`config.mk`:
```
export PLATFORM = ihp-sg13g2
export DESIGN_NAME = bcd_to_binary_seq
export DESIGN_NICKNAME = d
export VERILOG_FILES = /design/src/rtl/bcd_to_binary_seq.sv
export SDC_FILE = /design/constraint.sdc
export NUM_CORES = 1
export LEC_CHECK = 0
export ABC_AREA = 0
export BUFFER_PORTS_ARGS = -buffer_cell sg13g2_buf_2
export CAP_MARGIN = 20
export CORE_AREA = 20 20 103 106
export CTS_CLUSTER_SIZE = 4
export DETAILED_ROUTE_END_ITERATION = 12
export DIE_AREA = 0 0 123 126
export SLEW_MARGIN = 30
export SYNTH_ARGS = -nofsm -noshare
export SYNTH_HDL_FRONTEND = slang
export SYNTH_SLANG_ARGS = --single-unit
```
`constraint.sdc`:
```
create_clock -name clk -period 2.1 [get_ports clk]
set_clock_uncertainty 0.1 [all_clocks]
set_input_delay 0.105 -clock clk [delete_from_list [all_inputs] [get_ports clk]]
set_output_delay 0.105 -clock clk [all_outputs]
set_load 0.02 [all_outputs]
```
`src/rtl/bcd_to_binary_seq.sv`:
```
// Sequential BCD-to-binary converter, one digit per clock, MSD first.
// Start/busy/done handshake; any digit above 9 forces a zero result with error.
module bcd_to_binary_seq #(
    parameter int NDIGITS = 2,
    parameter int OUT_W   = 7
) (
    input  logic                   clk,
    input  logic                   rst,
    input  logic                   start,
    input  logic [4*NDIGITS-1:0]   bcd_in,
    output logic                   busy,
    output logic                   done,
    output logic [OUT_W-1:0]       binary_out,
    output logic                   error
);

    localparam int AW = OUT_W + 4;
    localparam int SW = 4 * NDIGITS;
    localparam int CW = (NDIGITS > 1) ? $clog2(NDIGITS) : 1;
    localparam logic [CW-1:0] LAST = CW'(NDIGITS - 1);

    typedef enum logic [1:0] {
        IDLE = 2'd0,
        CONV = 2'd1,
        DONE = 2'd2
    } state_t;

    state_t              r_state;
    logic [SW-1:0]       r_sr;
    logic [OUT_W-1:0]    r_acc;
    logic [CW-1:0]       r_cnt;
    logic                r_err;
    logic                r_busy;
    logic                r_done;
    logic [OUT_W-1:0]    r_out;
    logic                r_out_err;

    logic [3:0]          w_d;
    logic [AW-1:0]       w_ext;
    logic [AW-1:0]       w_next;
    logic                w_bad;
    logic                w_err;

    assign w_d    = r_sr[SW-1 -: 4];
    assign w_ext  = AW'(r_acc);
    // acc*10 as shift-add, widened so the final 10^N - 1 is exact
    assign w_next = (w_ext << 3) + (w_ext << 1) + AW'(w_d);
    assign w_bad  = (w_d > 4'd9);
    assign w_err  = r_err | w_bad;

    always_ff @(posedge clk) begin
        if (rst) begin
            r_state   <= IDLE;
            r_sr      <= '0;
            r_acc     <= '0;
            r_cnt     <= '0;
            r_err     <= 1'b0;
            r_busy    <= 1'b0;
            r_done    <= 1'b0;
            r_out     <= '0;
            r_out_err <= 1'b0;
        end else begin
            unique case (r_state)
                IDLE: begin
                    r_done <= 1'b0;
                    if (start) begin
                        r_sr    <= bcd_in;
                        r_acc   <= '0;
                        r_cnt   <= '0;
                        r_err   <= 1'b0;
                        r_busy  <= 1'b1;
                        r_state <= CONV;
                    end
                end
                CONV: begin
                    r_acc <= w_next[OUT_W-1:0];
                    r_sr  <= r_sr << 4;
                    r_err <= w_err;
                    if (r_cnt == LAST) begin
                        r_out     <= w_err ? '0 : w_next[OUT_W-1:0];
                        r_out_err <= w_err;
                        r_done    <= 1'b1;
                        r_state   <= DONE;
                    end else begin
                        r_cnt <= r_cnt + 1'b1;
                    end
                end
                DONE: begin
                    r_done  <= 1'b0;
                    r_busy  <= 1'b0;
                    r_state <= IDLE;
                end
                default: begin
                    r_done  <= 1'b0;
                    r_busy  <= 1'b0;
                    r_state <= IDLE;
                end
            endcase
        end
    end

    assign busy       = r_busy;
    assign done       = r_done;
    assign binary_out = r_out;
    assign error      = r_out_err;

endmodule
```
`ihp-sg13g2_excerpts/config.mk`:
```
# Excerpt of ihp-sg13g2/config.mk
# The design's config.mk overrides what is set with ?=.
export DONT_USE_CELLS += \
sg13g2_lgcp_1 \
sg13g2_sighold \
sg13g2_slgcp_1 \
sg13g2_dfrbp_2
export CORE_MARGIN ?= 17.5
export PLACE_DENSITY ?= 0.65
export MIN_ROUTING_LAYER    ?= Metal2
export MAX_ROUTING_LAYER    ?= Metal5
```
`ihp-sg13g2_excerpts/tech.lef`:
```
# Excerpt of ihp-sg13g2/lef/sg13g2_tech.lef
LAYER Metal1
  TYPE ROUTING ;
  DIRECTION HORIZONTAL ;
  PITCH 0.42 ;
  WIDTH 0.16 ;
END Metal1
LAYER Metal2
  TYPE ROUTING ;
  DIRECTION VERTICAL ;
  PITCH 0.48 ;
  WIDTH 0.20 ;
END Metal2
LAYER Metal3
  TYPE ROUTING ;
  DIRECTION HORIZONTAL ;
  PITCH 0.42 ;
  WIDTH 0.20 ;
END Metal3
LAYER Metal4
  TYPE ROUTING ;
  DIRECTION VERTICAL ;
  PITCH 0.48 ;
  WIDTH 0.20 ;
END Metal4
LAYER Metal5
  TYPE ROUTING ;
  DIRECTION HORIZONTAL ;
  PITCH 0.42 ;
  WIDTH 0.20 ;
END Metal5
# Excerpt of ihp-sg13g2/lef/sg13g2_stdcell.lef
SITE CoreSite
  CLASS CORE ;
  SIZE 0.48 BY 3.78 ;
END CoreSite
```
`ihp-sg13g2_excerpts/setRC.tcl`:
```
# Excerpt of ihp-sg13g2/setRC.tcl
# kohm/um and pF/um, for estimates until the routed wires are extracted.
set_layer_rc -layer Metal2 -resistance 2.53519E-03 -capacitance 1.69121E-04
set_layer_rc -layer Metal3 -resistance 1.54329E-03 -capacitance 1.82832E-04
set_layer_rc -layer Metal4 -resistance 6.31424E-04 -capacitance 1.66454E-04
set_layer_rc -layer Metal5 -resistance 6.84051E-04 -capacitance 8.57431E-05
set_wire_rc -signal -resistance 2.07259E-03 -capacitance 1.73072E-04
set_wire_rc -clock -resistance 2.48603E-03 -capacitance 1.44812E-04
```
`ihp-sg13g2_excerpts/cells.lib`:
```
/* An excerpt, not the whole library; the values are those that the flow read. It holds, for a
   selection of cell families, the type with the most instances after synthesis of run 1. Some cells
   of the worst setup path after synthesis of run 1 are included. Delay tables are given for some
   arcs of that path, cut to the rows and columns near its slews and loads. Where several tables fit
   an arc's edges, the slowest sets its delay; tables that set no delay on this path are left out.
   Other cells, attributes and tables are omitted. */
/* ihp-sg13g2/lib/sg13g2_stdcell_typ_1p20V_25C.lib */
library (sg13g2_stdcell_typ_1p20V_25C) {
  delay_model : table_lookup;
  capacitive_load_unit (1,pf);
  leakage_power_unit : "1pW";
  time_unit : "1ns";
  voltage_unit : "1V";
  input_threshold_pct_fall : 50;
  input_threshold_pct_rise : 50;
  nom_temperature : 25;
  nom_voltage : 1.2;
  output_threshold_pct_fall : 50;
  output_threshold_pct_rise : 50;
  slew_lower_threshold_pct_fall : 20;
  slew_lower_threshold_pct_rise : 20;
  slew_upper_threshold_pct_fall : 80;
  slew_upper_threshold_pct_rise : 80;
  operating_conditions (sg13g2_stdcell_typ_1p20V_25C) {
    process : 1;
    temperature : 25;
    voltage : 1.2;
  }
  lu_table_template (TIMING_DELAY_7x7ds1) {
    variable_1 : input_net_transition;
    variable_2 : total_output_net_capacitance;
  }
  cell (sg13g2_a21oi_1) {
    area : 9.072;
    cell_leakage_power : 114.477;
    pin (Y) {
      direction : "output";
      function : "!((A1*A2)+B1)";
    }
    pin (A1) {
      direction : "input";
      capacitance : 0.00301392;
      rise_capacitance : 0.00298592;
      fall_capacitance : 0.00304192;
    }
    pin (A2) {
      direction : "input";
      capacitance : 0.00304949;
      rise_capacitance : 0.00309582;
      fall_capacitance : 0.00300316;
    }
    pin (B1) {
      direction : "input";
      capacitance : 0.00287829;
      rise_capacitance : 0.0029488;
      fall_capacitance : 0.00280779;
    }
  }
  cell (sg13g2_a221oi_1) {
    area : 14.5152;
    pin (Y) {
      direction : "output";
      function : "!((A1*A2)+(B1*B2)+C1)";
      timing () {
        related_pin : "B1";
        timing_sense : negative_unate;
        timing_type : combinational;
        when : "(A1 * !A2 * B2 * !C1)";
        cell_rise (TIMING_DELAY_7x7ds1) {
          index_1 ("0.0186, 0.0966");
          index_2 ("0.001, 0.0234");
          values ( \
            "0.0954356, 0.296232", \
            "0.122105, 0.32595" \
          );
        }
      }
    }
    pin (A1) {
      direction : "input";
      capacitance : 0.00296655;
      rise_capacitance : 0.00294125;
      fall_capacitance : 0.00299185;
    }
    pin (A2) {
      direction : "input";
      capacitance : 0.00300247;
      rise_capacitance : 0.00305076;
      fall_capacitance : 0.00295419;
    }
    pin (B1) {
      direction : "input";
      capacitance : 0.00292453;
      rise_capacitance : 0.00291621;
      fall_capacitance : 0.00293285;
    }
    pin (B2) {
      direction : "input";
      capacitance : 0.00302059;
      rise_capacitance : 0.00308525;
      fall_capacitance : 0.00295594;
    }
    pin (C1) {
      direction : "input";
      capacitance : 0.0028559;
      rise_capacitance : 0.00293337;
      fall_capacitance : 0.00277843;
    }
  }
  cell (sg13g2_buf_8) {
    area : 23.5872;
    pin (X) {
      direction : "output";
      function : "A";
      timing () {
        related_pin : "A";
        timing_sense : positive_unate;
        timing_type : combinational;
        cell_rise (TIMING_DELAY_7x7ds1) {
          index_1 ("0.0186, 0.0966, 0.174");
          index_2 ("0.001, 0.1872");
          values ( \
            "0.0558704, 0.128711", \
            "0.0936785, 0.167695", \
            "0.118276, 0.194256" \
          );
        }
      }
    }
    pin (A) {
      direction : "input";
      capacitance : 0.00856578;
      rise_capacitance : 0.00870885;
      fall_capacitance : 0.00842272;
    }
  }
  cell (sg13g2_dfrbpq_1) {
    area : 48.9888;
    cell_leakage_power : 510.516;
    pin (Q) {
      direction : "output";
      function : "IQ";
      timing () {
        related_pin : "CLK";
        timing_sense : non_unate;
        timing_type : rising_edge;
        cell_rise (TIMING_DELAY_7x7ds1) {
          index_1 ("0.0186, 0.0966, 0.174");
          index_2 ("0.001, 0.0234");
          values ( \
            "0.156312, 0.221556", \
            "0.193883, 0.259702", \
            "0.219552, 0.28525" \
          );
        }
      }
    }
    pin (CLK) {
      direction : "input";
      capacitance : 0.00276968;
      rise_capacitance : 0.00296935;
      fall_capacitance : 0.00253673;
    }
    pin (D) {
      direction : "input";
      capacitance : 0.00141962;
      rise_capacitance : 0.00140953;
      fall_capacitance : 0.00142972;
    }
    pin (RESET_B) {
      direction : "input";
      capacitance : 0.00508666;
      rise_capacitance : 0.00509659;
      fall_capacitance : 0.00507838;
    }
    ff (IQ,IQN) {
      clear : "RESET_B'";
      clocked_on : "CLK";
      next_state : "D";
    }
  }
  cell (sg13g2_mux2_1) {
    area : 18.144;
    pin (X) {
      direction : "output";
      function : "(!S*A0)+(S*A1)";
      timing () {
        related_pin : "S";
        timing_sense : negative_unate;
        timing_type : combinational;
        when : "(A0 * !A1)";
        cell_fall (TIMING_DELAY_7x7ds1) {
          index_1 ("0.174, 0.3294");
          index_2 ("0.001, 0.0234");
          values ( \
            "0.193266, 0.259153", \
            "0.223782, 0.289763" \
          );
        }
      }
    }
    pin (A0) {
      direction : "input";
      capacitance : 0.00278055;
      rise_capacitance : 0.00282301;
      fall_capacitance : 0.00273808;
    }
    pin (A1) {
      direction : "input";
      capacitance : 0.00288461;
      rise_capacitance : 0.0029269;
      fall_capacitance : 0.00284232;
    }
    pin (S) {
      direction : "input";
      capacitance : 0.00505031;
      rise_capacitance : 0.00509659;
      fall_capacitance : 0.00500403;
    }
  }
  cell (sg13g2_nand3_1) {
    area : 9.072;
    pin (Y) {
      direction : "output";
      function : "!(A*B*C)";
      timing () {
        related_pin : "A";
        timing_sense : negative_unate;
        timing_type : combinational;
        cell_fall (TIMING_DELAY_7x7ds1) {
          index_1 ("0.0186, 0.0966");
          index_2 ("0.001, 0.0234, 0.039");
          values ( \
            "0.0439296, 0.180243, 0.273306", \
            "0.0694206, 0.217081, 0.310674" \
          );
        }
      }
    }
    pin (A) {
      direction : "input";
      capacitance : 0.00287977;
      rise_capacitance : 0.00291574;
      fall_capacitance : 0.0028438;
    }
    pin (B) {
      direction : "input";
      capacitance : 0.00300949;
      rise_capacitance : 0.00311491;
      fall_capacitance : 0.00290407;
    }
    pin (C) {
      direction : "input";
      capacitance : 0.00297917;
      rise_capacitance : 0.00310025;
      fall_capacitance : 0.00285809;
    }
  }
  cell (sg13g2_nor2_1) {
    area : 7.2576;
    cell_leakage_power : 82.9235;
    pin (Y) {
      direction : "output";
      function : "!(A+B)";
    }
    pin (A) {
      direction : "input";
      capacitance : 0.00304068;
      rise_capacitance : 0.00301218;
      fall_capacitance : 0.00306918;
    }
    pin (B) {
      direction : "input";
      capacitance : 0.00291906;
      rise_capacitance : 0.00299277;
      fall_capacitance : 0.00284534;
    }
  }
}
```
### Word-level counts from Yosys, hierarchy flattened

Index checks and enable logic that the tools add are counted.

| storage, ports and cells | value |
|---|---|
| flip-flop bits (word level) | 28 |
| input port bits | 11 |
| output and inout port bits | 10 |
| logic and storage cells | 39 |

| operators by class | value |
|---|---|
| add/subtract/negate cells | 3 |
| $lt $le $gt $ge | 1 |
| equal/unequal tests | 3 |
| muxes and demuxes | 14 |
| bitwise logic cells | 2 |
| reductions and logical operators | 7 |

Operator list:

| kind | count |
|---|---|
| $pmux 8 s2 | 1 |
| $pmux 6 s2 | 1 |
| $mux 8 | 1 |
| $reduce_and 2->1 | 4 |
| $add 7x4->7 | 1 |
| $add 7x7->7 | 1 |
| $mux 7 | 1 |
| $mux 6 | 1 |
| $pmux 1 s2 | 3 |
| $gt 4x4->1 const B | 1 |
| $mux 2 | 2 |
| $ne 2x2->1 const B | 2 |
| $pmux 2 s2 | 1 |
| $mux 1 | 3 |
| $eq 2x1->1 const B | 1 |
| $logic_not 2->1 | 1 |
| $reduce_bool 2->1 | 1 |
| $reduce_or 2->1 | 1 |
| $add 1x1->1 const B | 1 |
| $not 1->1 | 1 |
| $or 1x1->1 | 1 |

### Longest topological paths before layout

Gate-level depths: netlist of run 1.

| logic depth | value |
|---|---|
| word-level depth | 3 |
| depth in mapped cells | 8 |
| mapped depth without buffers | 6 |

### Least setup slack after synthesis of run 1

Ideal clock, no wire load.

| timing path | value |
|---|---|
| path kind | register to register |
| from | register r_sr[6] |
| to | register r_acc[5] |
| library setup time | 119 ps |
| arrival | 1022 ps |
| data required time | 1881 ps |
| path slack | 859 ps |
| cell stages (with the launch flop) | 8 |
| buffers on the path | 1 |
| clock period less this slack | 1241 ps |
| cell sequence | dfrbpq_1 -> buf_8 -> nand3_1 -> a221oi_1 -> o21ai_1 -> a221oi_1 -> mux2_1 -> nand2_1 |

| on the way | value |
|---|---|
| cells in the longest elaborated chain, start to end | 2 |

Ends and longest elaborated chain:

| element | RTL line | source |
|---|---|---|
| start: declaration | 29 | `logic [SW-1:0] r_sr;` |
| start signal: assignment | 67 | `r_sr <= bcd_in;` |
| start signal: assignment | 77 | `r_sr <= r_sr << 4;` |
| $add 7x4->7 | 47 | `assign w_next = (w_ext << 3) + (w_ext << 1) + AW'(w_d);` |
| $pmux 6 s2 | 63 | `unique case (r_state)` |
| end signal: assignment | 76 | `r_acc <= w_next[OUT_W-1:0];` |
| end: declaration | 30 | `logic [OUT_W-1:0] r_acc;` |

No other way between the ends.
A chain may end at the register's enable or synchronous reset.

### Worst setup path in the final report of run 1

Ends and elaborated chain as after synthesis.

### The excerpt's cells in the synthesized netlist of run 1

Instances and area:

| library cell | count | area of all instances (um^2) |
|---|---|---|
| nor2_1 | 35 | 254.0 |
| dfrbpq_1 | 28 | 1371.7 |
| a21oi_1 | 22 | 199.6 |
| nand3_1 | 5 | 45.4 |
| a221oi_1 | 4 | 58.1 |
| buf_8 | 3 | 70.8 |
| mux2_1 | 1 | 18.1 |
| types not in the excerpt (23) | 99 | 986.4 |
| total | 197 | 3004.0 |

### Slew, load and delay along the worst setup path after synthesis of run 1

Ideal clock, no wire load.

| launch | value |
|---|---|
| path kind | register to register |
| clock arrival at the launching flip-flop | 0.0000 ns |

Arcs:

| library cell | arc | edge in and out | input slew (ns) | load capacitance (pF) | arc delay (ns) |
|---|---|---|---|---|---|
| dfrbpq_1 | CLK -> Q | rise -> rise | 0.0000 | 0.0177 | 0.1960 |
| buf_8 | A -> X | rise -> rise | 0.0813 | 0.0337 | 0.0992 |
| nand3_1 | A -> Y | rise -> fall | 0.0328 | 0.0029 | 0.0605 |
| a221oi_1 | B1 -> Y | fall -> rise | 0.0569 | 0.0065 | 0.1584 |
| o21ai_1 | A2 -> Y | rise -> fall | 0.1509 | 0.0029 | 0.0816 |
| a221oi_1 | B1 -> Y | fall -> rise | 0.0511 | 0.0107 | 0.1941 |
| mux2_1 | S -> X | rise -> fall | 0.2017 | 0.0028 | 0.2041 |
| nand2_1 | A -> Y | fall -> rise | 0.0354 | 0.0014 | 0.0285 |

| at the end point | value |
|---|---|
| arrival | 1.0224 ns |
| data required time | 1.8814 ns |
| path slack | 0.8590 ns |

==> impl_metrics.json, run 1 <==
{
  "ioPinCount": 21,
  "maxSlewViolCount": 0,
  "grt_remaining_overflow": 0,
  "synth.area.mux_share_pct": 0.604,
  "cts_made_buffers": 5,
  "synth_compound_area_share_pct": 18.6,
  "power_leakage_nw": 223,
  "relSlewSlack_pct": 81.4,
  "cts_tree": "built",
  "syn_area_per_cell_um2": 15.3,
  "endpoint_kind": "flip-flop",
  "finalCritPeriodShare_pct": 72.1,
  "n_antenna_cell": 0,
  "antenna_left": 0,
  "rows": 22,
  "viasPerCell": 5.65,
  "coreArea_um2": 6870,
  "fin_crit_ns": 1.51,
  "clk_pin_slew_ns": 0.06,
  "finalHoldViolations": 0,
  "rsz0062_at_grt": "no",
  "nWellTaps": 0,
  "status": "finished clean",
  "r2r-end": "r_acc[5]",
  "cp_max_fo": 8,
  "synthCells": 197,
  "hold_ws_ns": 0.0249,
  "max_cap_violations": 0,
  "clock_latency_ns": 0.20,
  "drc": 0,
  "report.power.total_mw": 1.06,
  "max_freq_ghz": 0.660,
  "worstSetupStartpointType": "flip-flop",
  "ys_seq_area_share_pct": 45.7,
  "worstRegToRegCells": 7,
  "numPortBuffers": 20,
  "post-cts-setup-buffer-count": 0,
  "drive_gt1_share_pct": 11.1,
  "dr.pass1.iters": 4,
  "ctsResizeCount": 0,
  "vias": 1424,
  "crit_chain": "buf_1, a21oi_1, a221oi_1, o21ai_1, a221oi_1, mux2_1, nand2_1",
  "nets": 265,
  "cp-startpoint": "r_sr[6]",
  "synthSimpleGateAreaFrac_pct": 21.2,
  "wl_per_cell_um": 20.5,
  "ys.flop_type": "dfrbpq_1",
  "yosysMostFrequentCell": "nor2_1",
  "antenna_found_initial": 0,
  "routed_wl_um": 5180,
  "die-width_um": 123,
  "yosys_warnings": 1,
  "slowest_stage": "dfrbpq_1",
  "worstPathArrival_ns": 1.50,
  "gp_congestion": 0.483,
  "criticalPathCategory": "flip-flop to flip-flop",
  "ctsHoldBuffers": 0,
  "areaGrowthSynthToFinish_pct": 13.0,
  "rr_startpoint": "r_sr[6]",
  "hpwl_um": 3940,
  "syn-cell-area_um2": 3000,
  "netlist_top_cells_area": "dfrbpq_1 (46%), nor2_1 (8.5%), a21oi_1 (6.6%)",
  "peakVddDrop_mv": 2.59,
  "power.density_nw_per_um2": 313,
  "tns_ns": 0,
  "ff2ff_setup_slack_ns": 0.59,
  "critical_path.max_stage_delay_ns": 0.28,
  "cts.sink_count": 28,
  "grt_max_degree": 9,
  "yosysTopAreaCell": "dfrbpq_1",
  "drv_fanout": 0,
  "fin_util_pct": 49.4,
  "synth_comb_area_leader": "simple AND/OR/NAND/NOR gates",
  "initial_core_util_pct": 43.8,
  "crit_end": "r_acc[5]",
  "critPathRequiredTime_ns": 2.08,
  "grt_pass1_vias": 1461,
  "root_buffer": "buf_4",
  "synth_cell_types": 30,
  "dieArea_um2": 15500,
  "cts_max_path_buffers": 2,
  "dpl_cell_area_um2": 3320,
  "synth_xor_area_share_pct": 5.80,
  "worst_pin_slew_ns": 0.467,
  "drt_iter0_markers": 51,
  "ys_ff_latch": 28,
  "finalSetupViolCount": 0,
  "synth_common_cells": "nor2_1 (35), dfrbpq_1 (28), a21oi_1 (22), a22oi_1 (17), nand2_1 (13)",
  "track_usage_pct": 4.93,
  "critPathMostFrequentCell": "a221oi_1",
  "htree_levels": 2,
  "fin_area_um2": 3390,
  "grt_pass1_wl_um": 8650,
  "hold_path_class": "input port to flip-flop",
  "yosysTopAreaCellShare_pct": 45.7,
  "fp.dieH_um": 126
}
## cells in the final DEF, fill, tap and decap left out, types with 7 or more instances in the layout
cell type,netlist,layout
a22oi_1,17,17
tiehi,1,28
o21ai_1,10,10
xnor2_1,7,7
dfrbpq_1,28,28
a21oi_1,22,22
buf_1,5,17
nor2_1,35,35
buf_2,2,20
nand2_1,13,13
inv_1,10,10
## power breakdown
part	total, mW	switching [mW]	internal (mW)
Clock	0.204	0.115	0.0883
Sequential	0.757	0.0137	0.743
Combinational	0.101	0.0632	0.0378
Total	1.06	0.192	0.869
## worst min path at each step
stage                      from  endpoint  slack, ns  cells after the start
final                     start      busy       0.02                      3
after detailed placement  error     error       0.18                      2
after CTS                 start      busy       0.01                      3
after global placement     busy      busy       0.18                      2
after floorplan           start      busy       0.14                      2
after global routing      start      busy       0.02                      3
## state kept, by name (all words and copies together), names as in the netlist
| name | cells |
|---|---|
| error | 1 |
| r_state | 2 |
| r_err | 1 |
| r_acc | 6 |
| done | 1 |
| binary_out | 7 |
| r_sr | 8 |
| r_cnt | 1 |
| busy | 1 |
## metrics by stage
stage,cells,setup WS [ns]
6_report,252,0.586
5_1_grt,252,0.506
4_1_cts,252,0.599
3_3_place_gp,247,0.668
3_5_place_dp,247,0.634
2_1_floorplan,224,0.859
## cells by family after synthesis
| family | Yosys count |
|---|---|
| compound gates | 55 |
| flops | 28 |
| xor+xnor | 12 |
| buf+inv | 24 |
| other cells | 1 |
| mux | 1 |
| simple gates | 76 |
## routing by layer
metal | routed length (µm) | track usage [%]
Metal2 | 2880 | 13.3
Metal3 | 2250 | 7.30
Metal4 | 38 | 0
Metal5 | 0 | 0
## worst max-delay path: cells and delay by family (launching register included)
kind	cells	cell delay [ns]
simple gates	1	0.03
flops	1	0.28
buf+inv	1	0.17
mux	1	0.21
compound gates	4	0.60
## area by class of cell
type	instances	area [µm²]
Inverter	10	54.4
Tie cell	28	203
Timing Repair Buffer	37	305
Multi-Input combinational cell	144	1390
Fill cell	436	3470
Sequential cell	28	1370
Clock buffer	5	72.6
Power figures use the tool's default switching activity.
==> inputs of run 2 (changes only) <==
--- a/config.mk
+++ b/config.mk
@@ -5,13 +5,14 @@
 export SDC_FILE = /design/constraint.sdc
 export NUM_CORES = 1
 export LEC_CHECK = 0
-export ABC_AREA = 0
+export ABC_AREA = 1
 export BUFFER_PORTS_ARGS = -buffer_cell sg13g2_buf_2
 export CAP_MARGIN = 20
-export CORE_AREA = 20 20 103 106
+export CORE_AREA = 20 20 97 100
 export CTS_CLUSTER_SIZE = 4
 export DETAILED_ROUTE_END_ITERATION = 12
-export DIE_AREA = 0 0 123 126
+export DIE_AREA = 0 0 117 120
+export PLACE_DENSITY = 0.65
 export SLEW_MARGIN = 30
 export SYNTH_ARGS = -nofsm -noshare
 export SYNTH_HDL_FRONTEND = slang
==> constraint.sdc (replaced) <==
create_clock -name clk -period 1.55 [get_ports clk]
set_clock_uncertainty 0.1 [all_clocks]
set_input_delay 0.0775 -clock clk [delete_from_list [all_inputs] [get_ports clk]]
set_output_delay 0.0775 -clock clk [all_outputs]
set_load 0.02 [all_outputs]
==> run 2 against run 1 <==
Largest cell class is now registers. Synthesized cell count is 14% lower. Routed wire length is 19% lower. Non-clock buffer count is 5 lower.
==> impl_metrics.json, run 2 <==
{
  "antenna_found_initial": 0,
  "slowest_stage": "dlygate4sd3_1",
  "grt_pass1_wl_um": 6980,
  "areaGrowthSynthToFinish_pct": 21.7,
  "drc": 0,
  "rows": 20,
  "crit_chain": "inv_1, nand2_1, nand2_1, inv_1, a22oi_1, nor2_1, dlygate4sd3_1",
  "ctsHoldBuffers": 6,
  "ctsResizeCount": 0,
  "max_freq_ghz": 0.744,
  "relSlewSlack_pct": 87.9,
  "cts_made_buffers": 5,
  "switching_share_pct": 16.6,
  "p_sw_mw": 0.236,
  "wl_metal2_um": 2450,
  "wl_metal3_um": 1670,
  "max_cap_violations": 0,
  "rsz0062_at_grt": "no",
  "largest_reg_flops": 8,
  "ys.flop_type": "dfrbpq_1",
  "cts.sink_count": 28,
  "yosys_warnings": 1,
  "fin_crit_ns": 1.34,
  "syn_area_per_cell_um2": 15.3,
  "yosysTopAreaCellShare_pct": 53.1,
  "power.density_nw_per_um2": 452,
  "clk_pin_slew_ns": 0.05,
  "netlist_top_cells_area": "dfrbpq_1 (53%), nand2_1 (12%), a21oi_1 (5.6%)",
  "power_frac_comb_pct": 9.0,
  "fp.dieH_um": 120,
  "yosysTopAreaCell": "dfrbpq_1",
  "regMostFlops": "r_sr",
  "hold_path_class": "input port to flip-flop",
  "endpoint_kind": "flip-flop",
  "pwr-share-clk_pct": 18.4,
  "status": "finished clean",
  "cts_tree": "built",
  "cts_max_path_buffers": 2,
  "ioPinCount": 21,
  "yosysMostFrequentCell": "nand2_1",
  "criticalPathCategory": "flip-flop to flip-flop",
  "hold_ws_ns": 0.0221,
  "post-cts-setup-buffer-count": 0,
  "coreArea_um2": 5810,
  "drt_iter0_markers": 40,
  "power_leakage_nw": 176,
  "initial_core_util_pct": 44.5,
  "synth_cell_types": 21,
  "viasPerCell": 5.10,
  "maxSlewViolCount": 0,
  "register_area_um2": 1370,
  "p_seq_share_pct": 72.6,
  "vias": 1167,
  "antenna_left": 0,
  "cp_max_fo": 6,
  "hpwl_um": 3490,
  "syn-cell-area_um2": 2580,
  "critical_path.max_stage_delay_ns": 0.37,
  "worstPathArrival_ns": 1.32,
  "grt_max_degree": 9,
  "htree_levels": 2,
  "worst_pin_slew_ns": 0.305,
  "tns_ns": 0,
  "dr.pass1.iters": 4,
  "grt_remaining_overflow": 0,
  "multi_input_area_um2": 1100,
  "gp_congestion": 0.495,
  "n_antenna_cell": 0,
  "nets": 242,
  "routed_wl_um": 4210,
  "numPortBuffers": 20,
  "setup_slack_ns": 0.206,
  "drv_fanout": 0,
  "finalHoldViolations": 0,
  "synth_common_cells": "nand2_1 (41), dfrbpq_1 (28), nor2_1 (18), a21oi_1 (16), inv_1 (11)",
  "ys_ff_latch": 28,
  "ys_seq_area_share_pct": 53.1,
  "clock_latency_ns": 0.19,
  "die-width_um": 117,
  "layout_commonest_cell": "nand2_1",
  "nWellTaps": 0,
  "p_int_mw": 1.18,
  "finalCritPeriodShare_pct": 86.7,
  "critPathRequiredTime_ns": 1.53,
  "peakVddDrop_mv": 3.17,
  "fillCellCount": 347,
  "wl_per_cell_um": 18.4,
  "finalSetupViolCount": 0,
  "root_buffer": "buf_4",
  "worstSetupStartpointType": "flip-flop",
  "drive_gt1_share_pct": 14.4,
  "grt_pass1_vias": 1225,
  "dieArea_um2": 14000,
  "place_ws_ns": 0.300,
  "track_usage_pct": 4.45,
  "final_cell_mix": "nand2_1 (41), dfrbpq_1 (28), tiehi (28)",
  "metal4_length_um": 81,
  "synthCells": 169
}
==> run 2: power groups by stage <==
stage | clock (mW) | sequential, mW | combinational, mW
after floorplan | 0 | 1.04 | 0.0829
after global placement | 0 | 1.04 | 0.117
after detailed placement | 0 | 1.04 | 0.120
after CTS | 0.273 | 1.03 | 0.129
after global routing | 0.298 | 1.03 | 0.145
final | 0.261 | 1.03 | 0.128
==> run 2: through the flow <==
stage | cells | utilization, % | total power, mW | instance area, µm²
2_1_floorplan | 196 | - | 1.12 | 2780
3_5_place_dp | 218 | 51.2 | 1.16 | 2970
3_3_place_gp | 218 | 51.2 | 1.16 | 2970
6_report | 229 | 54.1 | 1.42 | 3140
4_1_cts | 229 | 54.1 | 1.43 | 3140
5_1_grt | 229 | 54.1 | 1.47 | 3140
==> run 2: layer usage <==
metal	track usage, %	part of all wire [%]
Metal3	6.43	40
Metal2	12.2	58
Metal4	0	1.9
Metal5	0	0
==> run 2: worst max-delay path, delay by kind of cell (launching register included) <==
kind / cells / cell delay, ns
buf+inv: 3 / 0.55
flops: 1 / 0.21
compound gates: 1 / 0.08
simple gates: 3 / 0.28
==> run 2: path summary, 6_finish.rpt <==
| path | from | end | slack, ns | cells past startpoint |
|---|---|---|---|---|
| setup / recovery | r_state[1] | r_sr[0] | 0.21 | 7 |
| hold / removal | bcd_in[7] | r_sr[7] | 0.02 | 3 |
| setup reg to reg | r_state[1] | r_sr[0] | 0.21 | 7 |
| hold reg to reg | r_state[1] | busy | 0.20 | 1 |
==> run 2: kinds of logic (layout without fill, tap and decap cells) <==
logic type	Yosys count	count (layout)	share of synthesized area [%]
other	1	28	0.281
and+or+nand+nor	82	82	25.3
AOI/OAI and AO/OA	33	33	12.4
buffers and inverters	16	49	3.80
xor gates and xnor gates	9	9	5.06
DFF	28	28	53.1
==> run 2: layout make-up <==
class / instances / share of cell area, %
multi-input cells: 124 / 35.2
clock buffers: 5 / 2.31
tie cells: 28 / 6.47
repair buffers: 32 / 10.3
inverters: 12 / 2.14
flip-flops and latches: 28 / 43.6
==> inputs of run 3 (changes only) <==
--- a/config.mk
+++ b/config.mk
@@ -6,13 +6,13 @@
 export NUM_CORES = 1
 export LEC_CHECK = 0
 export ABC_AREA = 1
-export BUFFER_PORTS_ARGS = -buffer_cell sg13g2_buf_2
 export CAP_MARGIN = 20
-export CORE_AREA = 20 20 97 100
+export CORE_AREA = 20 20 90 93
 export CTS_CLUSTER_SIZE = 4
 export DETAILED_ROUTE_END_ITERATION = 12
-export DIE_AREA = 0 0 117 120
-export PLACE_DENSITY = 0.65
+export DIE_AREA = 0 0 110 113
+export DONT_BUFFER_PORTS = 1
+export PLACE_DENSITY = 0.72
 export SLEW_MARGIN = 30
 export SYNTH_ARGS = -nofsm -noshare
 export SYNTH_HDL_FRONTEND = slang
==> run 3 against run 2 <==
Global-route usage up 0.75 points. Sequential power about the same. Utilization up 9.9 points. Cell area down 3.5%. Largest power group unchanged. Critical path depth up 1. Critical path type unchanged. Sequential share of layout area up 1.6 points. Clock power about the same. Clock-buffer cell count unchanged.
==> impl_metrics.json, run 3 (same netlist as run 2, synthesis figures left out) <==
{
  "status": "finished clean",
  "criticalPathCategory": "flip-flop to flip-flop",
  "hold_ws_ns": 0.00951,
  "final_cells": 214,
  "switching_share_pct": 16.5,
  "rsz0062_at_grt": "no",
  "numPortBuffers": 0,
  "finalHoldViolations": 0,
  "clk_pin_slew_ns": 0.05,
  "worst_pin_slew_ns": 0.300,
  "antenna_left": 0,
  "peakVddDrop_mv": 7.80,
  "max_freq_ghz": 0.795,
  "tns_ns": 0,
  "ctsResizeCount": 0,
  "clock_latency_ns": 0.19,
  "fin_crit_ns": 1.26,
  "pwr-share-clk_pct": 18.3,
  "cts.sink_count": 28,
  "gp_congestion": 0.498,
  "ioPinCount": 21,
  "finalSetupViolCount": 0,
  "n_antenna_cell": 0,
  "drv_fanout": 0,
  "p_sw_mw": 0.234,
  "maxSlewViolCount": 0,
  "dieArea_um2": 12400,
  "worstPathArrival_ns": 1.23,
  "post-cts-setup-buffer-count": 0,
  "final_cell_mix": "nand2_1 (41), dfrbpq_1 (28), tiehi (28)",
  "track_usage_pct": 5.20,
  "cts_tree": "built",
  "wl_per_cell_um": 20.1,
  "htree_levels": 2,
  "largest_reg_flops": 8,
  "fin_area_um2": 3030,
  "ctsHoldBuffers": 10,
  "grt_pass1_wl_um": 7130,
  "vias": 1147,
  "antenna_found_initial": 0,
  "initial_core_util_pct": 54.5,
  "endpoint_kind": "flip-flop",
  "layout_commonest_cell": "nand2_1",
  "hold_path_class": "input port to flip-flop",
  "cts_made_buffers": 5,
  "coreArea_um2": 4740,
  "relSlewSlack_pct": 88.0,
  "fillCellCount": 244,
  "power.density_nw_per_um2": 466,
  "hpwl_um": 3330,
  "dp_cells": 195,
  "die-width_um": 110,
  "nWellTaps": 0,
  "root_buffer": "buf_4",
  "drive_gt1_share_pct": 6.07,
  "fp.dieH_um": 113,
  "nets": 227,
  "grt_pass1_vias": 1204,
  "areaGrowthSynthToFinish_pct": 17.5,
  "max_cap_violations": 0,
  "p_seq_share_pct": 73.2,
  "setup_slack_ns": 0.293,
  "worstSetupStartpointType": "flip-flop",
  "grt_max_degree": 24,
  "grt_remaining_overflow": 0,
  "power_leakage_nw": 119,
  "power_frac_comb_pct": 8.5,
  "cp_max_fo": 6,
  "dr.pass1.iters": 4,
  "drt_iter0_markers": 55,
  "place_ws_ns": 0.317,
  "cts_max_path_buffers": 2,
  "finalCritPeriodShare_pct": 81.1,
  "p_int_mw": 1.18,
  "drc": 0,
  "critPathRequiredTime_ns": 1.52,
  "rows": 18,
  "routed_wl_um": 4310,
  "dpl_cell_area_um2": 2770,
  "viasPerCell": 5.36,
  "regMostFlops": "r_sr"
}
==> run 3: cell types whose count changed in the layout (fill, tap and decap cells not counted) <==
cell,previous run,this run
buf_2,20,0
dlygate4sd3_1,6,10
buf_1,6,7
==> run 3: through the flow <==
| step | util [%] | total power, mW |
|---|---|---|
| floorplan | - | 1.12 |
| finish | 64.1 | 1.41 |
| global route | 64.1 | 1.47 |
| CTS | 63.4 | 1.42 |
| detailed placement | 58.5 | 1.14 |
| global placement | 58.5 | 1.14 |
==> run 3: worst max-delay path: stages, from the launching register on <==
cell and delay, ns:
dfrbpq_1 0.25, nand2_2 0.08, o21ai_1 0.15, nor2b_2 0.17, nand2_2 0.07, nand2_1 0.05, xnor2_1 0.11, nand2_1 0.10
a21oi_2 0.07
==> run 3: path summary, 6_finish.rpt <==
check        startpoint       end  slack [ns]  depth (start not counted)
min reg2reg  r_state[1]      busy        0.19                          1
max            r_acc[0]  r_acc[5]        0.29                          8
min               start     r_err        0.01                          3
max reg2reg    r_acc[0]  r_acc[5]        0.29                          8
==> run 3: area by class of cell <==
type,instances,area (µm²),share of cell area (%)
multi-input combinational,124,1100,36.4
inverter,12,67.1,2.21
sequential,28,1370,45.2
timing repair buffer,17,214,7.06
tie,28,203,6.70
clock buffer,5,72.6,2.39
==> run 3: metal layers <==
metal / wire [µm] / track usage, %
Metal2: 2600 / 14.9
Metal4: 53 / 0
Metal3: 1650 / 7.10
Metal5: 0 / 0
==> run 3: power by group through the flow <==
stage | clock, mW | combinational [mW] | sequential, mW
after floorplan | 0 | 0.0829 | 1.04
after global routing | 0.297 | 0.139 | 1.04
after global placement | 0 | 0.0923 | 1.05
after detailed placement | 0 | 0.0958 | 1.05
final | 0.259 | 0.121 | 1.03
after CTS | 0.272 | 0.117 | 1.03
